**config.mk**
```make
export PLATFORM = asap7
export DESIGN_NAME = sdiv8_seq
export DESIGN_NICKNAME = d
export VERILOG_FILES = /design/src/rtl/div_pkg.sv /design/src/rtl/div_step.sv /design/src/rtl/sdiv8_seq.sv
export SDC_FILE = /design/constraint.sdc
export NUM_CORES = 1
export LEC_CHECK = 0
export ABC_AREA = 1
export ABC_CLOCK_PERIOD_IN_PS = 1030
export BUFFER_PORTS_ARGS = -buffer_cell BUFx2_ASAP7_75t_R
export CAP_MARGIN = 10
export CORE_UTILIZATION = 57
export CORNER = WC
export DETAILED_ROUTE_END_ITERATION = 8
export HOLD_SLACK_MARGIN = 2.0
export PLACE_DENSITY_LB_ADDON = 0.25
export SLEW_MARGIN = 20
export SYNTH_ARGS = -nofsm -noshare
export SYNTH_HDL_FRONTEND = slang
export SYNTH_SLANG_ARGS = --single-unit
export TNS_END_PERCENT = 30
```
**constraint.sdc**
```tcl
# times in ps, capacitances in fF
create_clock -name CLK -period 1030 [get_ports CLK]
set_input_delay 309 -clock CLK [delete_from_list [all_inputs] [get_ports CLK]]
set_output_delay 309 -clock CLK [all_outputs]
set_load 2 [all_outputs]
```
**src/rtl/div_pkg.sv**
```systemverilog
// div_pkg: shared state encoding, default width and counter sizing for the signed divider.
package div_pkg;
    localparam int DEF_WIDTH = 8;
    typedef enum logic [1:0] {S_IDLE = 2'd0, S_CALC = 2'd1, S_FIX = 2'd2} state_t;
    function automatic int cnt_width(input int w);
        return $clog2(w);
    endfunction
endpackage

```
**src/rtl/div_step.sv**
```systemverilog
// div_step: one combinational restoring-division step; q_n[0] is the new quotient bit.
module div_step
    import div_pkg::*;
#(
    parameter int WIDTH = DEF_WIDTH
) (
    input  logic [WIDTH:0]   acc,
    input  logic [WIDTH-1:0] qin,
    input  logic [WIDTH-1:0] dm,
    output logic [WIDTH:0]   acc_n,
    output logic [WIDTH-1:0] q_n
);
    logic [WIDTH+1:0] sh, diff;
    always_comb begin
        sh    = {acc, qin[WIDTH-1]};
        diff  = sh - {2'b00, dm};
        acc_n = diff[WIDTH+1] ? sh[WIDTH:0] : diff[WIDTH:0];
        q_n   = {qin[WIDTH-2:0], ~diff[WIDTH+1]};
    end
endmodule

```
**src/rtl/sdiv8_seq.sv**
```systemverilog
// sdiv8_seq: sequential signed radix-2 restoring divider with truncating quotient and dividend-signed remainder.
module sdiv8_seq
    import div_pkg::*;
#(
    parameter int WIDTH = DEF_WIDTH
) (
    input  logic             CLK,
    input  logic             RST,
    input  logic             start,
    input  logic [WIDTH-1:0] dx,
    input  logic [WIDTH-1:0] dy,
    output logic             in_ready,
    output logic             out_valid,
    output logic [WIDTH-1:0] quotient,
    output logic [WIDTH-1:0] remainder,
    output logic [WIDTH-1:0] dx2,
    output logic [WIDTH-1:0] dy2,
    output logic             div_zero,
    output logic             ovf
);
    localparam int CW = cnt_width(WIDTH);
    state_t state;
    logic [CW-1:0] cnt;
    logic [WIDTH:0] acc, acc_n;
    logic [WIDTH-1:0] qs, qs_n, dm, rx, ry;
    logic sx, sy;
    assign in_ready = (state == S_IDLE);
    div_step #(.WIDTH(WIDTH)) u_step (
        .acc  (acc),
        .qin  (qs),
        .dm   (dm),
        .acc_n(acc_n),
        .q_n  (qs_n)
    );
    always_ff @(posedge CLK) begin
        if (RST) begin
            state     <= S_IDLE;
            cnt       <= '0;
            acc       <= '0;
            qs        <= '0;
            dm        <= '0;
            rx        <= '0;
            ry        <= '0;
            sx        <= 1'b0;
            sy        <= 1'b0;
            out_valid <= 1'b0;
            quotient  <= '0;
            remainder <= '0;
            dx2       <= '0;
            dy2       <= '0;
            div_zero  <= 1'b0;
            ovf       <= 1'b0;
        end else begin
            out_valid <= 1'b0;
            case (state)
                S_IDLE: if (start) begin
                    state <= S_CALC;
                    cnt   <= CW'(WIDTH - 1);
                    acc   <= '0;
                    qs    <= dx[WIDTH-1] ? -dx : dx;
                    dm    <= dy[WIDTH-1] ? -dy : dy;
                    sx    <= dx[WIDTH-1];
                    sy    <= dy[WIDTH-1];
                    rx    <= dx;
                    ry    <= dy;
                end
                S_CALC: begin
                    acc <= acc_n;
                    qs  <= qs_n;
                    cnt <= cnt - CW'(1);
                    if (cnt == '0) state <= S_FIX;
                end
                S_FIX: begin
                    // A zero divisor leaves all-ones/|dx| in the datapath; force the defined result instead.
                    quotient  <= (ry == '0) ? '1 : ((sx ^ sy) ? -qs : qs);
                    remainder <= (ry == '0) ? rx : WIDTH'(sx ? -acc : acc);
                    dx2       <= rx;
                    dy2       <= ry;
                    div_zero  <= (ry == '0);
                    ovf       <= (rx == {1'b1, {(WIDTH-1){1'b0}}}) && (ry == '1);
                    out_valid <= 1'b1;
                    state     <= S_IDLE;
                end
                default: state <= S_IDLE;
            endcase
        end
    end
endmodule

```
==> results.yml, run 1 <==
floorplanning:
  pin_count: 55
  die_x_um: 13.0
  start_util_pct: 58.5
  row_count: 40
  dieArea_sq_um: 170
  die_h_um: 13.0
  core_sq_um: 119
placement:
  gp_congestion: 0.591
  place_ws_ps: 232
  place_area_sq_um: 73.5
  placed_cells: 677
  io_buffers: 54
  dp_hpwl_mm: 1.02
detailed_routing:
  drc: 0
  routed_via_density: 6.99
  wl_m3_um: 625
  drt-total-wl_mm: 1.33
  drt-initial-drc-count: 82
  first_pass_iters: 4
  ant_nets: 0
  vias: 4866
  wl_m2_um: 541
  routedWlPerCell_um: 1.91
  dr_wl_m4_um: 116
layout:
  multi_input_area_sq_um: 39.2
  seqCellArea_sq_um: 23.3
  final_cells: 696
  nets: 632
  fin_area_sq_um: 76.4
  final.fill_count: 653
  area_delta_synth_final_pct: 9.74
  drive_above_1_share_pct: 36.9
  diodes: 0
synth:
  synthTopCellsByArea: "DFFHQNx1 (34%), OA21x2 (11%), AOI21x1 (7.5%)"
  synth-seq-area-share_pct: 33.5
  syn-instance-count: 574
  yosysUniqueCellTypes: 35
  yosysTopAreaCellShare_pct: 33.5
  ys_async_sr_fraction_pct: 0
  synthFlopType: "DFFHQNx1"
  ys.warnings.count: 1
  syn_area_sq_um: 69.6
  ys_ff_latch: 80
  syn-mean-instance-area_sq_um: 0.121
  yosysTopAreaCell: "DFFHQNx1"
  synth_nets: 594
setup_path:
  cp.required_ps: 1101
  startpoint: "start"
  reg2reg_from: "state[0]"
  cpMaxStageDelayCell: "AND3x1"
  crit_path_start_kind: "input pin"
  cp.arrival_ps: 774
  worst-path-buf-inv: 3
  cp_cell_sequence: "BUFx2, AND3x1, INVx1, BUFx3, OR2x2, OR3x1, AOI21x1"
  cpLargestDelayFamily: "simple AND/OR/NAND/NOR gates"
  crit_path_max_fanout: 20
  r2r_slack_ps: 438
  critPathKind: "input pin to flop"
  cp-end-kind: "flop"
  cpPeakStageDelay_ps: 127
timing:
  worst_pin_slew_ps: 220
  hold_violations: 0
  fin_crit_sh_pct: 68.2
  fmax_mhz: 1420
  finalSetupViolCount: 0
  maxSlewViolCount: 0
  finClkSkew_ps: 6.60
  min_period_ps: 703
  relSlewSlack_pct: 31.3
  timing.final.ws_setup_ps: 327
  rsz0062_at_grt: "false"
  setup_tns_ps: 0
global_routing:
  grt_pass1_wl_mm: 2.18
  grt-ovfl-total: 0
  grt_max_degree: 50
  grt_pass1_vias: 4585
  grt_usage_pct: 10.0
clock_tree:
  clockBufferDepth: 2
  htreeDepth: 3
  cts.sinks: 80
  clk_pin_slew_ps: 35
  ctsResizeCount: 0
  root_buffer: "BUFx4"
  post-cts-setup-buffers: 0
  cts_hold_buf: 0
  clk_latency_ps: 94
  tritoncts: "done"
  cts_made_buffers: 9
pwr:
  combPwrFrac_pct: 33.0
  power.share.switching_pct: 32.2
  ir_worst_vdd_uv: 1580
  power_density_nw_per_um2: 2690
  power_w: 0.000206
  power.switching_w: 0.0000661
  clkPwrFrac_pct: 25.9
  seqPwrFrac_pct: 41.1
  leakage_nw: 985
  intPower_w: 0.000139
run:
  drv_cap: 0
worst_hold_path:
  hp-class: "flop to flop"
  hp-start: "rx[4]"
run_status:
  status: "finished, final reports clean"
[cell families (layout without fill, tap and decap cells)]
| logic type | after synthesis | count (layout) | synth area share [%] |
|---|---|---|---|
| AOI/OAI and AO/OA | 195 | 195 | 30.9 |
| buffers and inverters | 133 | 175 | 10.2 |
| DFF | 80 | 80 | 33.5 |
| adders and majority gates | 2 | 2 | 0.482 |
| and+or+nand+nor | 130 | 130 | 17.0 |
| xor gates and xnor gates | 34 | 34 | 7.86 |
[stage by stage]
stage	hold WS (ps)	utilization, %
5_1_grt	91.7	64.2
3_5_place_dp	88.3	61.8
4_1_cts	88.3	63.6
2_1_floorplan	83.1	-
6_report	88.3	64.2
3_3_place_gp	88.2	61.8
[power groups by stage]
stage | clock network, W | logic (W) | registers [W]
CTS | 0.0000539 | 0.0000671 | 0.0000845
global placement | 0 | 0.0000661 | 0.0000873
finish | 0.0000534 | 0.0000678 | 0.0000845
global route | 0.0000563 | 0.0000708 | 0.0000848
floorplan | 0 | 0.0000601 | 0.0000860
detailed placement | 0 | 0.0000670 | 0.0000874
[worst register-to-register path: cells and delay by family (launching register included)]
| family | cells | stage delay (ps) |
|---|---|---|
| AOI/OAI and AO/OA | 1 | 18 |
| buffers and inverters | 2 | 186 |
| DFF | 1 | 124 |
| and+or+nand+nor | 3 | 240 |
[registers in the layout, summed over array words and instances, names as in the netlist]
name,count
state,2
remainder,8
div_zero,1
out_valid,1
cnt,3
qs,8
dy2,8
dx2,8
dm,8
acc,9
rx,8
ovf,1
ry,7
quotient,8
[path summary, 6_finish.rpt]
| kind | to | cells after the start |
|---|---|---|
| setup reg to reg | dm[7] | 6 |
| hold / removal | rx[4] | 1 |
| hold reg to reg | rx[4] | 1 |
| setup / recovery | qs[7] | 7 |
[per-layer routing]
layer  vias to the layer above  track usage (%)  part of all wire [%]
M1                        1934                -                     -
M2                        2632             23.7                    41
M3                         247             19.5                    47
M4                          50             2.21                   8.7
M5                           3             3.74                   3.6
M6                           0                0                 0.075
M7                           -                0                     0
[cell usage in the layout (no fill, tap or decap), types with 7 or more instances in the layout]
cell type  instances
DFFHQNx1          80
XOR2x2            28
OA211x2           11
OA21x2            78
OR3x1              7
AND3x1            10
BUFx4              9
AO21x1            25
INVx1             89
OAI21x1           19
OR2x2              7
AND2x2             7
NOR2x1            37
NAND2x1           47
AOI21x1           45
BUFx2             61
[cell type report]
class | instances | area share, %
clock buffer | 15 | 2.71
inverter | 95 | 5.57
multi-input combinational | 361 | 51.3
sequential | 80 | 30.5
tap | 80 | 3.05
timing repair buffer | 65 | 6.83
[cell usage after synthesis, drive strengths merged (4+ instances only)]
| master | instances |
|---|---|
| XNOR2 | 5 |
| OAI21 | 19 |
| OR3 | 7 |
| OA21 | 78 |
| AOI21 | 45 |
| INV | 95 |
| NAND2 | 49 |
| AOI22 | 5 |
| DFFHQN | 80 |
| BUF | 38 |
| AND4 | 5 |
| XOR2 | 29 |
| AND3 | 10 |
| OA211 | 11 |
| NOR2 | 39 |
| AOI221 | 4 |
| AO21 | 25 |
| OR2 | 7 |
| AND2 | 7 |
Power figures use the tool's default switching activity.
==> run 2: changes to the inputs <==
--- a/config.mk
+++ b/config.mk
@@ -6,10 +6,10 @@
 export NUM_CORES = 1
 export LEC_CHECK = 0
 export ABC_AREA = 1
-export ABC_CLOCK_PERIOD_IN_PS = 1030
+export ABC_CLOCK_PERIOD_IN_PS = 630
 export BUFFER_PORTS_ARGS = -buffer_cell BUFx2_ASAP7_75t_R
 export CAP_MARGIN = 10
-export CORE_UTILIZATION = 57
+export CORE_UTILIZATION = 54
 export CORNER = WC
 export DETAILED_ROUTE_END_ITERATION = 8
 export HOLD_SLACK_MARGIN = 2.0
==> constraint.sdc (replaced) <==
# times in ps, capacitances in fF
create_clock -name CLK -period 630 [get_ports CLK]
set_input_delay 189 -clock CLK [delete_from_list [all_inputs] [get_ports CLK]]
set_output_delay 189 -clock CLK [all_outputs]
set_load 2 [all_outputs]
==> results.yml, run 2 (synthesized netlist as in run 1, its figures left out) <==
layout:
  drive_above_1_share_pct: 37.3
  largest_register: "acc"
  final.fill_count: 670
  final_common_cell: "INVx1"
  nets: 635
  area_delta_synth_final_pct: 9.66
  largest_reg_flops: 9
  fin_util_pct: 61.1
  final_cell_mix: "INVx1 (89), DFFHQNx1 (80), OA21x2 (78)"
  diodes: 0
  fin_area_sq_um: 76.3
setup_path:
  cp-end-kind: "flop"
  cp_cell_sequence: "INVx1, NOR2x1, FAx1, INVx1, NOR2x1, OAI21x1, OAI21x1, NOR2x2, XOR2x2, NAND2x1, NAND2x1, AOI21x1"
  r2r_slack_ps: 78
  crit_path_start_kind: "flop"
  cp.arrival_ps: 629
  cpPeakStageDelay_ps: 102
  worst-path-buf-inv: 2
  worstRegToRegCells: 12
  worstSetupPathDepth: 12
  crit_path_max_fanout: 5
  cp.required_ps: 708
  cpMaxStageDelayCell: "DFFHQNx1"
  cpLargestDelayFamily: "simple AND/OR/NAND/NOR gates"
  critPathKind: "flop to flop"
detailed_routing:
  routed_via_density: 6.88
  ant_nets: 0
  drc: 0
  drt-total-wl_mm: 1.33
  vias: 4827
  routedWlPerCell_um: 1.89
  drt-initial-drc-count: 98
  first_pass_iters: 3
clock_tree:
  root_buffer: "BUFx4"
  htreeDepth: 3
  cts.sinks: 80
  ctsResizeCount: 0
  post-cts-setup-buffers: 0
  clockBufferDepth: 2
  cts_hold_buf: 0
  tritoncts: "done"
  cts_made_buffers: 9
  clk_pin_slew_ps: 42
  clk_latency_ps: 94
pwr:
  leakage_nw: 975
  power_density_nw_per_um2: 4220
  ir_worst_vdd_uv: 2950
placement:
  gp_congestion: 0.572
  place_area_sq_um: 74.4
  dp_hpwl_mm: 1.03
  io_buffers: 54
timing:
  setup_tns_ps: 0
  fin_crit_sh_pct: 87.6
  maxSlewViolCount: 0
  finClkSkew_ps: 7.10
  min_period_ps: 552
  fmax_mhz: 1810
  hold_violations: 0
  finalSetupViolCount: 0
  rsz0062_at_grt: "false"
  worst_pin_slew_ps: 192
  relSlewSlack_pct: 40.1
  whs_ps: 87.4
global_routing:
  grt_pass1_wl_mm: 2.16
  grt_max_degree: 29
  grt-ovfl-total: 0
  grt_usage_pct: 9.33
  grt_pass1_vias: 4540
run_status:
  status: "finished, final reports clean"
worst_hold_path:
  hp-class: "flop to flop"
  whs_path_depth: 1
floorplanning:
  start_util_pct: 55.7
  row_count: 41
  dieArea_sq_um: 178
  pin_count: 55
  die_x_um: 13.4
  core_sq_um: 125
  die_h_um: 13.4
run:
  drv_cap: 0
## run 2: cell count changes in the layout (fill, tap and decap cells not counted)
cell          previous run  this run
BUFx2                   61        65
INVx6                    0         1
INVx5                    0         3
BUFx10                   5         2
CKINVDCx6p67             0         1
BUFx24                   1         0
BUFx3                    1         0
INVx3                    1         2
BUFx4f                   2         1
## run 2: worst reg2reg max path, stage delays in order (launching register included)
cell and delay [ps]:
DFFHQNx1 102, INVx1 58, NOR2x1 38, FAx1 67, INVx1 32, NOR2x1 23, OAI21x1 18, OAI21x1 47
NOR2x2 38, XOR2x2 52, NAND2x1 25, NAND2x1 18, AOI21x1 19
## run 2: area by class of cell
class                           count  area, sq um  share of cell area, %
Tap cell                           82         2.39                   3.13
Inverter                           95         4.26                   5.58
Timing Repair Buffer               68         5.29                   6.94
Multi-Input combinational cell    361         39.2                   51.3
Clock buffer                       10         1.04                   1.36
Sequential cell                    80         23.3                   30.6
Clock inverter                      6        0.846                   1.11
## run 2: where the power goes
part / internal (W) / switching [W] / total, W / leakage, nW
clock: 0.0000277 / 0.0000462 / 0.0000739 / 27.6
combinational: 0.0000480 / 0.0000617 / 0.000110 / 736
sequential: 0.000130 / 0.00000767 / 0.000137 / 212
## run 2: routing by layer
| layer | global-route usage (%) | up-vias | wire, um |
|---|---|---|---|
| M7 | 0 | - | 0 |
| M5 | 2.92 | 0 | 42 |
| M1 | - | 1941 | - |
| M3 | 18.8 | 233 | 654 |
| M4 | 2.04 | 45 | 96 |
| M2 | 21.7 | 2608 | 533 |
| M6 | 0 | 0 | 0 |
## run 2: final timing paths
| check | start | to |
|---|---|---|
| worst max-delay path | qs[7] | acc[7] |
| worst min-delay path | cnt[2] | state[1] |
| worst max register to register | qs[7] | acc[7] |
| worst min register to register | cnt[2] | state[1] |
## run 2: through the flow
step | power, W | std cells | setup WS, ps
global placement | 0.000250 | 684 | 98.3
finish | 0.000322 | 702 | 78.4
global route | 0.000332 | 702 | 50.7
CTS | 0.000322 | 702 | 80.2
detailed placement | 0.000252 | 686 | 85.2
floorplan | 0.000238 | 574 | 122
==> run 3: changes to the inputs <==
--- a/config.mk
+++ b/config.mk
@@ -12,6 +12,7 @@
 export CORE_UTILIZATION = 54
 export CORNER = WC
 export DETAILED_ROUTE_END_ITERATION = 8
+export GPL_TIMING_DRIVEN = 0
 export HOLD_SLACK_MARGIN = 2.0
 export PLACE_DENSITY_LB_ADDON = 0.25
 export SLEW_MARGIN = 20
==> results.yml, run 3 (synthesized netlist as in run 1, its figures left out) <==
clock_tree:
  tritoncts: "done"
  htreeDepth: 3
  clockBufferDepth: 2
  cts_made_buffers: 9
  ctsResizeCount: 0
  cts_hold_buf: 0
  post-cts-setup-buffers: 0
  clk_latency_ps: 95
  root_buffer: "BUFx4"
  clk_pin_slew_ps: 38
  cts.sinks: 80
setup_path:
  r2r-end: "acc[7]"
  critPathKind: "flop to flop"
  reg2reg_from: "qs[7]"
  cpPeakStageDelay_ps: 100
  cpLargestDelayFamily: "simple AND/OR/NAND/NOR gates"
  cp_cell_sequence: "INVx1, NOR2x1, FAx1, INVx1, NOR2x1, OAI21x1, OAI21x1, NOR2x2, XOR2x2, NAND2x1, NAND2x1, AOI21x1"
  cp.required_ps: 705
  worst-path-buf-inv: 2
  r2r_slack_ps: 66
  crit_path_max_fanout: 5
  cp.arrival_ps: 639
  cpMaxStageDelayCell: "DFFHQNx1"
  cp-end-kind: "flop"
  crit_path_start_kind: "flop"
  worstRegToRegCells: 12
global_routing:
  grt-ovfl-total: 0
  grt_pass1_vias: 4611
  grt_pass1_wl_mm: 2.23
  grt_usage_pct: 9.90
  grt_max_degree: 14
placement:
  io_buffers: 52
  gp_congestion: 0.563
  place_area_sq_um: 75.8
  dp_hpwl_mm: 1.13
floorplanning:
  core_sq_um: 125
  row_count: 41
  start_util_pct: 55.7
  pin_count: 55
  die_h_um: 13.4
  die_x_um: 13.4
  dieArea_sq_um: 178
pwr:
  ir_worst_vdd_uv: 2680
  clkPwrFrac_pct: 26.6
  power.switching_w: 0.000112
  combPwrFrac_pct: 33.3
  power_w: 0.000341
  power.share.switching_pct: 32.8
  intPower_w: 0.000228
  leakage_nw: 1020
  power_density_nw_per_um2: 4380
  seqPwrFrac_pct: 40.1
run:
  drv_cap: 0
detailed_routing:
  vias: 5007
  drc: 0
  drt-initial-drc-count: 66
  first_pass_iters: 5
  ant_nets: 0
  routedWlPerCell_um: 1.98
  drt-total-wl_mm: 1.43
  routed_via_density: 6.93
timing:
  hold_violations: 0
  relSlewSlack_pct: 63.2
  finalSetupViolCount: 0
  rsz0062_at_grt: "false"
  maxSlewViolCount: 0
  fin_crit_sh_pct: 89.5
  worst_pin_slew_ps: 118
  setup_tns_ps: 0
  min_period_ps: 564
  finClkSkew_ps: 7.31
  fmax_mhz: 1770
run_status:
  status: "finished, final reports clean"
layout:
  nets: 657
  final_cell_mix: "INVx1 (90), BUFx2 (88), DFFHQNx1 (80)"
  area_delta_synth_final_pct: 12.0
  fin_area_sq_um: 77.9
  final_common_cell: "INVx1"
  diodes: 0
  drive_above_1_share_pct: 39.2
  largest_register: "acc"
  largest_reg_flops: 9
  fin_util_pct: 62.4
worst_hold_path:
  hp-class: "flop to flop"
  hold_end: "quotient[5]"
  whs_path_depth: 1
  hp-start: "quotient[5]"
[run 3: final cells by class]
cell class / instances / area (sq um)
inverters: 95 / 4.24
fillers: 682 / 47.0
flip-flops and latches: 80 / 23.3
repair buffers: 52 / 3.79
multi-input cells: 361 / 39.2
plain buffers: 38 / 2.86
clock inverters: 2 / 0.175
clock buffers: 13 / 1.97
well taps: 82 / 2.39
[run 3: power groups by stage]
stage                      logic, W  clock network (W)  registers [W]
after floorplan           0.0000978                  0       0.000141
after global placement     0.000112                  0       0.000142
after detailed placement   0.000113                  0       0.000142
after CTS                  0.000113          0.0000914       0.000137
after global routing       0.000118          0.0000958       0.000137
final                      0.000114          0.0000908       0.000137
[run 3: worst max-delay path by stage]
| stage | from | endpoint | slack (ps) | depth (start not counted) |
|---|---|---|---|---|
| floorplan | qs[7] | acc[7] | 122 | 12 |
| global placement | qs[7] | acc[7] | 85 | 12 |
| detailed placement | qs[7] | acc[7] | 71 | 12 |
| CTS | qs[7] | acc[7] | 70 | 12 |
| global route | qs[7] | acc[7] | 42 | 12 |
| finish | qs[7] | acc[7] | 66 | 12 |
[run 3: routing by layer]
layer | vias up | wire length [um] | track usage, %
M5 | 0 | 45 | 3.22
M7 | - | 0 | 0
M4 | 49 | 110 | 2.04
M6 | 0 | 0 | 0
M3 | 277 | 706 | 20.1
M2 | 2696 | 571 | 22.9
M1 | 1985 | - | -
[run 3: stage by stage]
| step | worst slack [ps] | hold slack, ps | cells |
|---|---|---|---|
| floorplan | 122 | 83.1 | 574 |
| global placement | 85.0 | 89.3 | 708 |
| detailed placement | 71.1 | 88.4 | 708 |
| CTS | 70.0 | 90.3 | 723 |
| global route | 42.4 | 94.8 | 723 |
| finish | 66.1 | 90.3 | 723 |
